$ cat src/rtl/iir_pkg.sv
`default_nettype none
// ============================================================================
// Module      : iir_pkg
// Description : Shared types for the two-parallel unfolded IIR datapath:
//               sample width, sample/pair types and the packer phase encoding.
// Revision    : 1.0 - initial release
// ============================================================================
package iir_pkg;

    // Sample width shared by the packer and the filter stage
    localparam int DATA_W = 8;

    typedef logic [DATA_W-1:0] sample_t;

    // One even/odd pair as consumed by the unfolded filter in a single cycle
    typedef struct packed {
        sample_t x2k;
        sample_t x2k1;
    } pair_t;

    // Packer phase: whether an even sample is waiting for its odd partner
    typedef enum logic [0:0] {
        PH_EMPTY = 1'b0,
        PH_HELD  = 1'b1
    } phase_e;

    // Builds a pair with the earlier sample in the even slot
    function automatic pair_t make_pair(input sample_t even_s, input sample_t odd_s);
        pair_t p;
        p.x2k  = even_s;
        p.x2k1 = odd_s;
        return p;
    endfunction

endpackage
`default_nettype wire

$ cat src/rtl/iir_pair_fifo.sv
`default_nettype none
// ============================================================================
// Module      : iir_pair_fifo
// Description : Synchronous first-word-fall-through FIFO of pair_t. The head
//               is a register so it keeps its last value once the FIFO drains
//               and reads 0 after reset or flush.
// Revision    : 1.0 - initial release
// ============================================================================
module iir_pair_fifo
    import iir_pkg::*;
#(
    parameter int DEPTH = 4
) (
    input  logic                     clk,
    input  logic                     rst,
    input  logic                     flush,
    input  logic                     push,
    input  pair_t                    push_data,
    input  logic                     pop,
    output pair_t                    head,
    output logic [$clog2(DEPTH):0]   count,
    output logic                     full,
    output logic                     empty
);

    localparam int AW = $clog2(DEPTH);
    localparam int CW = AW + 1;

    localparam logic [CW-1:0] c_count_full = CW'(DEPTH);
    localparam logic [CW-1:0] c_count_one  = CW'(1);
    localparam logic [AW-1:0] c_ptr_one    = AW'(1);

    pair_t          r_mem [DEPTH];
    logic [AW-1:0]  r_wr_ptr;
    logic [AW-1:0]  r_rd_ptr;
    logic [CW-1:0]  r_count;
    pair_t          r_head;

    logic           w_push;
    logic           w_pop;
    pair_t          w_head_next;

    // Operations are qualified so an illegal push/pop can never corrupt state
    assign full   = (r_count == c_count_full);
    assign empty  = (r_count == '0);
    assign w_push = push & ~full;
    assign w_pop  = pop & ~empty;

    assign head   = r_head;
    assign count  = r_count;

    // Next head: a push into an empty (or emptying) FIFO bypasses the array,
    // a pop with more entries behind it loads the following slot, otherwise hold
    always_comb begin
        w_head_next = r_head;
        if (w_push && ((r_count == '0) || (w_pop && (r_count == c_count_one)))) begin
            w_head_next = push_data;
        end else if (w_pop && (r_count > c_count_one)) begin
            w_head_next = r_mem[r_rd_ptr + c_ptr_one];
        end
    end

    // Storage array; data path needs no reset
    always_ff @(posedge clk) begin
        if (w_push) begin
            r_mem[r_wr_ptr] <= push_data;
        end
    end

    // Pointers, occupancy and head register; flush behaves like reset
    always_ff @(posedge clk) begin
        if (rst || flush) begin
            r_wr_ptr <= '0;
            r_rd_ptr <= '0;
            r_count  <= '0;
            r_head   <= '0;
        end else begin
            if (w_push) begin
                r_wr_ptr <= r_wr_ptr + c_ptr_one;
            end
            if (w_pop) begin
                r_rd_ptr <= r_rd_ptr + c_ptr_one;
            end
            case ({w_push, w_pop})
                2'b10:   r_count <= r_count + c_count_one;
                2'b01:   r_count <= r_count - c_count_one;
                default: r_count <= r_count;
            endcase
            r_head <= w_head_next;
        end
    end

endmodule
`default_nettype wire

$ cat src/rtl/iir_pair_packer.sv
`default_nettype none
// ============================================================================
// Module      : iir_pair_packer
// Description : Groups a serial valid/ready sample stream into even/odd pairs
//               and buffers them in a small FWFT FIFO presented one pair per
//               cycle to the two-parallel IIR filter.
// Revision    : 1.0 - initial release
// ============================================================================
module iir_pair_packer
    import iir_pkg::*;
#(
    parameter int DATA_W = iir_pkg::DATA_W,
    parameter int DEPTH  = 4
) (
    input  logic                     clk,
    input  logic                     rst,
    input  logic [DATA_W-1:0]        s_data,
    input  logic                     s_valid,
    output logic                     s_ready,
    input  logic                     flush,
    output logic [DATA_W-1:0]        x2k,
    output logic [DATA_W-1:0]        x2k1,
    output logic                     p_valid,
    input  logic                     p_ready,
    output logic [$clog2(DEPTH):0]   count,
    output logic                     pending
);

    // The pair type is fixed by the shared package, and pointer wrap relies
    // on a power-of-two depth
    if (DATA_W != iir_pkg::DATA_W) begin : g_width_check
        $error("iir_pair_packer: DATA_W must equal iir_pkg::DATA_W");
    end
    if ((DEPTH < 2) || ((DEPTH & (DEPTH - 1)) != 0)) begin : g_depth_check
        $error("iir_pair_packer: DEPTH must be a power of two >= 2");
    end

    phase_e   r_phase;
    phase_e   w_phase_next;
    sample_t  r_hold;

    logic     w_accept;
    logic     w_capture;
    logic     w_push;
    logic     w_pop;
    logic     w_full;
    logic     w_empty;
    pair_t    w_head;

    // Phase state register
    always_ff @(posedge clk) begin
        if (rst) begin
            r_phase <= PH_EMPTY;
        end else begin
            r_phase <= w_phase_next;
        end
    end

    // Handshake and phase sequencing. A full FIFO only stalls the odd sample;
    // flush keeps s_ready high so the source never sees a stall, and anything
    // offered during flush is dropped.
    always_comb begin
        w_phase_next = r_phase;
        w_capture    = 1'b0;
        w_push       = 1'b0;
        s_ready      = flush | (r_phase == PH_EMPTY) | ~w_full;
        w_accept     = s_valid & s_ready;
        if (flush) begin
            w_phase_next = PH_EMPTY;
        end else if (w_accept) begin
            case (r_phase)
                PH_EMPTY: begin
                    w_capture    = 1'b1;
                    w_phase_next = PH_HELD;
                end
                PH_HELD: begin
                    w_push       = 1'b1;
                    w_phase_next = PH_EMPTY;
                end
                default: w_phase_next = PH_EMPTY;
            endcase
        end
    end

    // Even-sample hold register
    always_ff @(posedge clk) begin
        if (rst) begin
            r_hold <= '0;
        end else if (w_capture) begin
            r_hold <= s_data;
        end
    end

    // Pop on the filter-side handshake; the FIFO discards it under flush
    assign w_pop = p_valid & p_ready;

    iir_pair_fifo #(
        .DEPTH     (DEPTH)
    ) u_fifo (
        .clk       (clk),
        .rst       (rst),
        .flush     (flush),
        .push      (w_push),
        .push_data (make_pair(r_hold, s_data)),
        .pop       (w_pop),
        .head      (w_head),
        .count     (count),
        .full      (w_full),
        .empty     (w_empty)
    );

    assign p_valid = ~w_empty;
    assign x2k     = w_head.x2k;
    assign x2k1    = w_head.x2k1;
    assign pending = (r_phase == PH_HELD);

endmodule
`default_nettype wire

$ cat config.mk
export PLATFORM = ihp-sg13g2
export DESIGN_NAME = iir_pair_packer
export DESIGN_NICKNAME = d
export VERILOG_FILES = /design/src/rtl/iir_pkg.sv /design/src/rtl/iir_pair_fifo.sv /design/src/rtl/iir_pair_packer.sv
export SDC_FILE = /design/constraint.sdc
export NUM_CORES = 1
export LEC_CHECK = 0
export ABC_CLOCK_PERIOD_IN_PS = 1650
export BUFFER_PORTS_ARGS = -buffer_cell sg13g2_buf_4
export CORE_ASPECT_RATIO = 0.5
export CORE_UTILIZATION = 40
export CTS_CLUSTER_SIZE = 7
export DETAILED_ROUTE_END_ITERATION = 10
export SETUP_SLACK_MARGIN = 0.4
export SLEW_MARGIN = 25
export SYNTH_ARGS = -nofsm -noshare
export SYNTH_HDL_FRONTEND = slang
export SYNTH_SLANG_ARGS = --single-unit
export TNS_END_PERCENT = 10
$ cat constraint.sdc
create_clock -name clk -period 1.65 [get_ports clk]
set_input_delay 0.2475 -clock clk [delete_from_list [all_inputs] [get_ports clk]]
set_output_delay 0.2475 -clock clk [all_outputs]
set_load 0.01 [all_outputs]
==> qor.yml, run 1 <==
critPathMaxFanout: 7
clk_path_buf_depth: 2
path_cells: "nand3b_1, a21oi_2, nand3_1, buf_2, mux2_1"
root_buffer: "buf_8"
cts_buffers: 17
critPathRequiredTime_ns: 1.83
synth_cell_types: 33
fp.coreArea_um2: 18700
antenna_found_initial: 0
drc_errors: 0
die-height_um: 134
leakage_nw: 618
pwr_density_cell_nw_per_um2: 564
grt_max_degree: 17
wirelength_um: 13200
detail_route.vias_per_cell: 5.60
ys_ff_latch: 96
fin_crit_sh_pct: 74.8
finalSetupTns_ns: 0
hold_viol_final: 0
max_freq_mhz: 811
ant_nets: 0
drive_gt1_share_pct: 15.3
route.vias.total: 2715
netlist.area_leader.share_pct: 59.7
final_cell_mix: "dfrbpq_1, tiehi, mux2_1, buf_4, nand2_1"
insertion_delay_ns: 0.30
grt_pass1_vias: 2991
die_w_um: 233
cts_htree_levels: 4
initial_utilization_pct: 42.1
cp_slowest_stage_delay_ns: 0.23
min_period_ns: 1.23
dp_hpwl_um: 9780
io_pins: 35
track_usage_pct: 5.88
violations: "fanout limit"
multiInputGateArea_um2: 2850
place_congestion: 0.457
n_antenna_cell: 0
drtIter0Drc: 102
relSlewSlack_pct: 88.9
finalPower_mw: 5.57
grt_first_pass_wirelength_um: 20700
rows: 25
dp.cells: 464
yosys_warnings: 1
critPathArrivalTime_ns: 1.41
grt-ovfl-total: 0
fin_ws_ns: 0.416
max-vdd-ir-drop_mv: 9.97
cpLargestDelayFamily: "simple AND/OR/NAND/NOR gates"
clock-sinks: 96
holdBufCountCts: 0
register_area_um2: 4700
netlist_area_um2: 7880
first_pass_iters: 4
slew_viol_final: 0
wl_per_cell_um: 27.2
fin_nets: 500
numPortBuffers: 34
path_clk_slew_ns: 0.03
final_cells: 485
yosysSeqAreaShare_pct: 59.7
die_area_um2: 31300
nFillCells: 973
setup_violations: 0
worst_path_max_delay_cell: "dfrbpq_1"
avgSynthCellArea_um2: 24.0
post-place-ws_ns: 0.268
worstSetupPathType: "reg -> reg"
synth_top_area_cell: "dfrbpq_1"
tapCellCount: 0
outcome: "complete, but fails checks"
rsz0062_at_grt: "yes"
drv_fanout: 1
cts_tree: "done"
syn_to_final_growth_pct: 25.4
max_slew.worst_pin.slew_ns: 0.279
synth_cells: 328
start_kind: "flip-flop"
ys.flop_type: "dfrbpq_1"
fin_worst_skew_ns: 0.00857
min_path_type: "in -> reg"
endpoint_kind: "flip-flop"
maxCapViolCount: 0
worst-path-buf-inv: 1
synth_area_leaders: "dfrbpq_1, mux2_1, mux4_1"
-- through the flow --
step                cell area (um^2)  hold slack [ns]  util, %
floorplan                       8570            0.299        -
global placement                9080            0.295     48.6
detailed placement              9080            0.295     48.6
CTS                             9830            0.136     52.6
global route                    9870            0.134     52.8
finish                          9870            0.143     52.8
-- cells by family after synthesis --
family	Yosys count	synth area share [%]
AOI/OAI and AO/OA	55	6.90
and+or+nand+nor	52	5.87
buffers and inverters	40	4.03
other	1	0.0922
xor gates and xnor gates	3	0.553
DFF	96	59.7
muxes	81	22.8
-- final cells by class --
class | count | share of cell area [%]
Tie cell | 96 | 7.06
Timing Repair Buffer | 66 | 7.83
Inverter | 19 | 1.05
Clock buffer | 17 | 7.59
Sequential cell | 96 | 47.6
Multi-Input combinational cell | 191 | 28.8
-- final timing paths --
path                  start  slack (ns)                 end  cells past startpoint
min reg2reg  u_fifo.head[9]        0.30      u_fifo.head[9]                      2
min                 s_valid        0.14             pending                      3
max                 pending        0.42  u_fifo.r_mem[2][5]                      5
max reg2reg         pending        0.42  u_fifo.r_mem[2][5]                      5
-- registers in the layout, indices dropped and copies added, names as in the netlist --
signal and cells:
u_fifo.count 3, u_fifo.r_mem 64, r_hold 8, pending 1, u_fifo.r_rd_ptr 2, u_fifo.head 16, u_fifo.r_wr_ptr 2
-- metal layers --
layer,vias up,routed length [um],track usage (%)
Metal4,0,127,0
Metal3,24,6270,10.0
Metal2,1202,6790,14.0
Metal1,1489,-,-
Metal5,-,0,0
-- tightest hold or removal path: stages --
cell and delay (ns):
buf_4 0.06, nor2_1 0.05, nor3_1 0.04
-- power by group --
group | total (mW) | internal, mW | switching, mW
logic | 0.145 | 0.0703 | 0.0748
clock network | 2.13 | 1.45 | 0.683
registers | 3.29 | 3.26 | 0.0340
total | 5.57 | 4.78 | 0.791
-- cell usage after synthesis (2+ instances only) --
cell type and n:
a21oi_1 15, a22oi_1 17, and2_1 2, buf_1 7, buf_2 9, buf_4 4
dfrbpq_1 96, inv_1 19, mux2_1 60, mux2_2 5, mux4_1 16, nand2_1 21
nand3_1 4, nand3b_1 3, nor2_1 10, o21ai_1 20, or2_1 2, or3_1 2
xor2_1 2
-- repair_timing --
item | 4_1_cts | 5_1_grt
setup buffers | 0 | 4
resized for setup | 2 | 6
setup endpoints to repair | 54 | 66
pin swaps | 0 | 2
(Power assumes the default switching activity.)
==> run 2: changes to the inputs <==
--- a/config.mk
+++ b/config.mk
@@ -5,7 +5,7 @@
 export SDC_FILE = /design/constraint.sdc
 export NUM_CORES = 1
 export LEC_CHECK = 0
-export ABC_CLOCK_PERIOD_IN_PS = 1650
+export ABC_CLOCK_PERIOD_IN_PS = 1200
 export BUFFER_PORTS_ARGS = -buffer_cell sg13g2_buf_4
 export CORE_ASPECT_RATIO = 0.5
 export CORE_UTILIZATION = 40
==> constraint.sdc (replaced) <==
create_clock -name clk -period 1.2 [get_ports clk]
set_input_delay 0.18 -clock clk [delete_from_list [all_inputs] [get_ports clk]]
set_output_delay 0.18 -clock clk [all_outputs]
set_load 0.01 [all_outputs]
==> qor.yml, run 2 (synthesis results as in run 1) <==
outcome: "complete, but fails checks"  # unchanged
violations: "fanout limit"  # unchanged
final_cells: 515  # was 485
largest_register_ffs: 64  # unchanged
syn_to_final_growth_pct: 37.6  # was 25.4%
dp.cells: 474  # was 464
wl_per_cell_um: 26.8  # was 27.2 um
regMostFlops: "u_fifo.r_mem"  # unchanged
wirelength_um: 13800  # was 13200 um
max_slew.worst_pin.slew_ns: 0.256  # was 0.279 ns
fin_ws_ns: 0.0165  # was 0.416 ns
post-place-ws_ns: -0.139  # was 0.268 ns
n_antenna_cell: 0  # unchanged
min_path_type: "in -> reg"  # unchanged
slew_viol_final: 0  # unchanged
first_pass_iters: 4  # unchanged
clk_path_buf_depth: 2  # unchanged
maxCapViolCount: 0  # unchanged
cts_buffers: 17  # unchanged
fin_worst_skew_ns: 0.00328  # was 0.00857 ns
drc_errors: 0  # unchanged
hold_ws_ns: 0.0753  # was 0.143 ns
insertion_delay_ns: 0.30  # about the same
critPathMaxFanout: 6  # was 7
root_buffer: "buf_8"  # unchanged
final_cell_mix: "tiehi, dfrbpq_1, mux2_1, buf_4, buf_1"  # was dfrbpq_1, tiehi, mux2_1, buf_4, nand2_1
metal3_wirelength_um: 6610  # was 6270 um
worst-path-buf-inv: 1  # unchanged
critPathRequiredTime_ns: 1.38  # was 1.83 ns
cts_tree: "done"  # unchanged
numPortBuffers: 34  # unchanged
tapCellCount: 0  # unchanged
cpLargestDelayFamily: "simple AND/OR/NAND/NOR gates"  # unchanged
grt_pass1_vias: 3059  # was 2991
layout_commonest_cell: "tiehi"
max-vdd-ir-drop_mv: 8.48  # was 9.97 mV
drv_fanout: 1  # unchanged
worstSetupPathType: "reg -> reg"  # unchanged
detail_route.vias_per_cell: 5.58  # was 5.60
pwr_density_cell_nw_per_um2: 729  # was 564 nW/um^2
grt_first_pass_wirelength_um: 20900  # was 20700 um
power_frac_seq_pct: 57.3  # was 59.1%
fin_crit_sh_pct: 98.6  # was 74.8%
io_pins: 35  # unchanged
grt_max_degree: 17  # unchanged
ant_nets: 0  # unchanged
switching_power_mw: 1.16  # was 791 uW
finalPower_mw: 7.90  # was 5.57 mW
final_area_um2: 10800  # was 9870 um^2
fin_nets: 515  # was 500
route.vias.total: 2874  # was 2715
nFillCells: 912  # was 973
setup_violations: 0  # unchanged
max_freq_mhz: 845  # was 811 MHz
die-height_um: 134  # unchanged
path_clk_slew_ns: 0.03  # about the same
dpl_cell_area_um2: 9280  # was 9080 um^2
critPathArrivalTime_ns: 1.36  # was 1.41 ns
holdBufCountCts: 0  # unchanged
drtIter0Drc: 164  # was 102
die_w_um: 233  # unchanged
clock-sinks: 96  # unchanged
antenna_found_initial: 0  # unchanged
place_congestion: 0.451  # was 0.457
cts_htree_levels: 4  # unchanged
start_kind: "flip-flop"  # unchanged
track_usage_pct: 6.00  # was 5.88%
dp_hpwl_um: 9830  # was 9780 um
relSlewSlack_pct: 89.8  # was 88.9%
drive_gt1_share_pct: 25.4  # was 15.3%
leakage_nw: 585  # was 618 nW
worst_path_max_delay_cell: "nand3_1"  # was dfrbpq_1
cp_slowest_stage_delay_ns: 0.22  # was 0.23 ns
wl_metal4_um: 184  # was 127 um
rsz0062_at_grt: "yes"  # unchanged
fp.coreArea_um2: 18700  # unchanged
p_clk_share_pct: 39.7  # was 38.3%
p_int_mw: 6.74  # was 4.78 mW
comb_power_share_pct: 3.0  # was 2.6%
grt-ovfl-total: 0  # unchanged
path_cells: "nand3b_1, a21oi_2, nand3_1, buf_4, mux2_1"  # was nand3b_1, a21oi_2, nand3_1, buf_2, mux2_1
routedLengthmetal2_um: 7020  # was 6790 um
endpoint_kind: "flip-flop"  # unchanged
initial_utilization_pct: 42.1  # unchanged
rows: 25  # unchanged
die_area_um2: 31300  # unchanged
switching_share_pct: 14.7  # was 14.2%
min_period_ns: 1.18  # was 1.23 ns
hold_viol_final: 0  # unchanged
run 2: timing repair:
item                       in CTS  in global routing
pin swaps                       7                 34
setup buffers                   7                  2
resized for setup              14                 79
setup endpoints to repair     103                111
cloned                          0                  0
run 2: layout make-up:
cell class              count  area (um^2)  area share (%)
flip-flops and latches     96         4730            43.6
multi-input cells         191         2940            27.2
repair buffers             81         1510            13.9
clock buffers              32          858            7.92
tie cells                  96          697            6.43
inverters                  19          103           0.954
run 2: per-stage QoR:
stage | util (%) | setup TNS, ns
2_1_floorplan | - | 0
3_3_place_gp | 49.7 | -1.27
3_5_place_dp | 49.7 | -2.84
4_1_cts | 55.0 | 0
5_1_grt | 58.0 | -1.33
6_report | 58.0 | 0
run 2: metal layers:
| metal | part of all wire, % | vias up | GRT usage, % |
|---|---|---|---|
| Metal1 | - | 1537 | - |
| Metal2 | 51 | 1301 | 13.6 |
| Metal3 | 48 | 36 | 10.7 |
| Metal4 | 1.3 | 0 | 0 |
| Metal5 | 0 | - | 0 |
run 2: worst paths after layout:
kind | startpoint | to | slack, ns | cells after the start
setup / recovery | pending | u_fifo.r_mem[2][4] | 0.02 | 5
hold / removal | s_data[4] | r_hold[4] | 0.08 | 3
setup reg to reg | pending | u_fifo.r_mem[2][4] | 0.02 | 5
hold reg to reg | u_fifo.head[2] | u_fifo.head[2] | 0.30 | 2
run 2: worst reg2reg max path, stage by stage (launching register included):
cell      delay (ns)
dfrbpq_2        0.19
nand3b_1        0.19
a21oi_2         0.16
nand3_1         0.22
buf_4           0.16
mux2_1          0.14
run 2: power by group through the flow:
| stage | Combinational [mW] | Clock (mW) | Sequential, mW |
|---|---|---|---|
| 3_5_place_dp | 0.198 | 0 | 4.57 |
| 3_3_place_gp | 0.196 | 0 | 4.57 |
| 5_1_grt | 0.261 | 3.30 | 4.54 |
| 6_report | 0.238 | 3.13 | 4.53 |
| 4_1_cts | 0.206 | 3.18 | 4.53 |
| 2_1_floorplan | 0.131 | 0 | 4.55 |
==> run 3: changes to the inputs <==
--- a/config.mk
+++ b/config.mk
@@ -5,13 +5,14 @@
 export SDC_FILE = /design/constraint.sdc
 export NUM_CORES = 1
 export LEC_CHECK = 0
+export ABC_AREA = 1
 export ABC_CLOCK_PERIOD_IN_PS = 1200
 export BUFFER_PORTS_ARGS = -buffer_cell sg13g2_buf_4
 export CORE_ASPECT_RATIO = 0.5
 export CORE_UTILIZATION = 40
 export CTS_CLUSTER_SIZE = 7
 export DETAILED_ROUTE_END_ITERATION = 10
-export SETUP_SLACK_MARGIN = 0.4
+export SETUP_SLACK_MARGIN = 0.3
 export SLEW_MARGIN = 25
 export SYNTH_ARGS = -nofsm -noshare
 export SYNTH_HDL_FRONTEND = slang
==> qor.yml, run 3 <==
outcome: "complete, but fails checks"  # unchanged
violations: "fanout limit"  # unchanged
synth_cell_types: 20  # was 33
largest_register_ffs: 64  # unchanged
n_antenna_cell: 0  # unchanged
synth_xor_area_share_pct: 0  # was 0.553%
insertion_delay_ns: 0.30  # about the same
die_area_um2: 33500  # was 31300 um^2
nFillCells: 1142  # was 912
tapCellCount: 0  # unchanged
reg2reg_to: "u_fifo.r_mem[0][3]"  # was u_fifo.r_mem[2][4]
regMostFlops: "u_fifo.r_mem"  # unchanged
avgSynthCellArea_um2: 15.6  # was 24.0 um^2
hold_ws_ns: 0.0889  # was 0.0753 ns
layout_commonest_cell: "nand2_1"  # was tiehi
crit_cells: 10  # was 5
fin_crit_sh_pct: 93.6  # was 98.6%
slew_viol_final: 0  # unchanged
muxShareOfSynthArea_pct: 0  # was 22.8%
r2r_slack_ns: 0.08  # was 0.02 ns
relSlewSlack_pct: 92.9  # was 89.8%
critPathArrivalTime_ns: 1.28  # was 1.36 ns
numPortBuffers: 34  # unchanged
clock-sinks: 96  # unchanged
grt-ovfl-total: 0  # unchanged
cts_tree: "done"  # unchanged
grt_pass1_vias: 3941  # was 3059
worstSetupPathType: "reg -> reg"  # unchanged
holdCritStartpoint: "s_data[4]"  # unchanged
synth.most_common_cell: "nand2_1"  # was dfrbpq_1
ys.flop_type: "dfrbpq_1"  # unchanged
ant_nets: 0  # unchanged
path_cells: "inv_4, nor2_2, nand3_1, nand3_1, buf_4, inv_2, nand3_1, buf_8, buf_8, o21ai_1"  # was nand3b_1, a21oi_2, nand3_1, buf_4, mux2_1
cts_htree_levels: 4  # unchanged
wl_per_cell_um: 20.7  # was 26.8 um
final_cell_mix: "nand2_1, tiehi, dfrbpq_1, o21ai_1, nand3_1"  # was tiehi, dfrbpq_1, mux2_1, buf_4, buf_1
start_kind: "flip-flop"  # unchanged
critPathRequiredTime_ns: 1.36  # was 1.38 ns
pwr_density_cell_nw_per_um2: 675  # was 729 nW/um^2
holdBufCountCts: 0  # unchanged
clk_path_buf_depth: 2  # unchanged
maxCapViolCount: 0  # unchanged
hold_end: "r_hold[4]"  # unchanged
critPathMostFrequentCell: "nand3_1"
root_buffer: "buf_8"  # unchanged
netlist.area_leader.share_pct: 54.9  # was 59.7%
max_freq_mhz: 890  # was 845 MHz
fin_nets: 762  # was 515
dp_hpwl_um: 11700  # was 9830 um
holdPathStages: 3  # unchanged
setup_violations: 0  # unchanged
initial_utilization_pct: 40.7  # was 42.1%
routedLengthmetal2_um: 8990  # was 7020 um
drv_fanout: 1  # unchanged
synthTopCellsByCount: "nand2_1, dfrbpq_1, o21ai_1"  # was dfrbpq_1, mux2_1, nand2_1
fin_ws_ns: 0.0768  # was 0.0165 ns
cts_buffers: 17  # unchanged
first_pass_iters: 4  # unchanged
syn_to_final_growth_pct: 37.8  # was 37.6%
worst-path-buf-inv: 5  # was 1
max-vdd-ir-drop_mv: 15.9  # was 8.48 mV
cpLargestDelayFamily: "buffers and inverters"  # was simple AND/OR/NAND/NOR gates
synth_top_area_cell: "dfrbpq_1"  # unchanged
cp_slowest_stage_delay_ns: 0.20  # was 0.22 ns
detail_route.vias_per_cell: 5.21  # was 5.58
synth_comb_area_leader: "simple AND/OR/NAND/NOR gates"  # was multiplexers
wl_metal4_um: 483  # was 184 um
reg2reg_from: "pending"  # unchanged
synth_area_leaders: "dfrbpq_1, nand2_1, o21ai_1"  # was dfrbpq_1, mux2_1, mux4_1
route.vias.total: 3968  # was 2874
io_pins: 35  # unchanged
worst_path_max_delay_cell: "dfrbpq_2"  # was nand3_1
grt_max_degree: 17  # unchanged
yosysSeqAreaShare_pct: 54.9  # was 59.7%
r2r_cells: 10  # was 5
netlist_area_um2: 8570  # was 7880 um^2
path_clk_slew_ns: 0.03  # about the same
drc_errors: 0  # unchanged
die-height_um: 139  # was 134 um
critPathMaxFanout: 7  # was 6
rsz0062_at_grt: "yes"  # unchanged
min_period_ns: 1.12  # was 1.18 ns
metal3_wirelength_um: 6320  # was 6610 um
place_congestion: 0.436  # was 0.451
drive_gt1_share_pct: 23.4  # was 25.4%
endpoint_kind: "flip-flop"  # unchanged
track_usage_pct: 6.31  # was 6.00%
post-place-ws_ns: -0.0632  # was -0.139 ns
leakage_nw: 666  # was 585 nW
rows: 27  # was 25
synth_compound_area_share_pct: 11.2  # was 6.90%
synth_cells: 550  # was 328
fp.coreArea_um2: 21100  # was 18700 um^2
yosys.area_share.simple_pct: 25.8  # was 5.87%
antenna_found_initial: 0  # unchanged
die_w_um: 242  # was 233 um
hold_viol_final: 0  # unchanged
ys_ff_latch: 96  # unchanged
min_path_type: "in -> reg"  # unchanged
max_slew.worst_pin.slew_ns: 0.179  # was 0.256 ns
yosys_warnings: 1  # unchanged
fin_worst_skew_ns: 0.00601  # was 0.00328 ns
drtIter0Drc: 222  # was 164
grt_first_pass_wirelength_um: 24500  # was 20900 um
wirelength_um: 15800  # was 13800 um
run 3: cells by family after synthesis:
group	Yosys count
AO/OA/AOI/OAI	106
buffers and inverters	64
other	1
flip-flops	96
AND/OR/NAND/NOR	283
run 3: power by group:
part | switching, mW | total, mW | internal [mW]
Combinational | 0.183 | 0.297 | 0.114
Clock | 0.994 | 3.13 | 2.14
Sequential | 0.0437 | 4.54 | 4.50
run 3: layout make-up:
class / count / area, um^2 / area share, %
Clock buffer: 32 / 858 / 7.27
Inverter: 33 / 210 / 1.78
Multi-Input combinational cell: 389 / 3340 / 28.3
Sequential cell: 96 / 4710 / 39.9
Tie cell: 96 / 697 / 5.90
Timing Repair Buffer: 116 / 1990 / 16.8
run 3: through the flow:
stage | utilization (%) | TNS, ns | cell area (um^2) | total power [mW] | cells
floorplan | - | 0 | 9260 | 4.73 | 645
global placement | 46.9 | -0.0210 | 9880 | 4.82 | 707
detailed placement | 46.9 | -0.907 | 9880 | 4.82 | 707
CTS | 51.9 | 0 | 10900 | 7.96 | 752
global route | 56.1 | -0.0150 | 11800 | 8.19 | 762
finish | 56.1 | 0 | 11800 | 7.97 | 762
run 3: worst max path at each step:
stage,start,end,slack [ns]
after detailed placement,flush,u_fifo.r_mem[1][8],-0.06
after CTS,u_fifo.count[2],u_fifo.head[6],0.08
after global placement,flush,u_fifo.r_mem[1][15],-0.007
final,pending,u_fifo.r_mem[0][3],0.08
after global routing,pending,u_fifo.r_mem[0][6],-0.006
after floorplan,pending,u_fifo.r_mem[0][12],0.14
run 3: routing by layer:
metal | vias to the layer above | share of wire (%) | global-route usage, %
Metal1 | 2168 | - | -
Metal2 | 1730 | 57 | 16.3
Metal3 | 70 | 40 | 9.67
Metal4 | 0 | 3.1 | 0
Metal5 | - | 0 | 0
run 3: worst register-to-register path, delay by kind of cell, from the launching register on:
| family | cells | stage delay (ns) |
|---|---|---|
| buf+inv | 5 | 0.41 |
| simple gates | 4 | 0.28 |
| flops | 1 | 0.20 |
| compound gates | 1 | 0.09 |
run 3: what timing repair did:
| action | 4_1_cts | 5_1_grt |
|---|---|---|
| setup buffers | 13 | 10 |
| pin swaps | 6 | 25 |
| setup endpoints to repair | 88 | 96 |
| cloned | 0 | 0 |
| gates resized for setup | 18 | 123 |
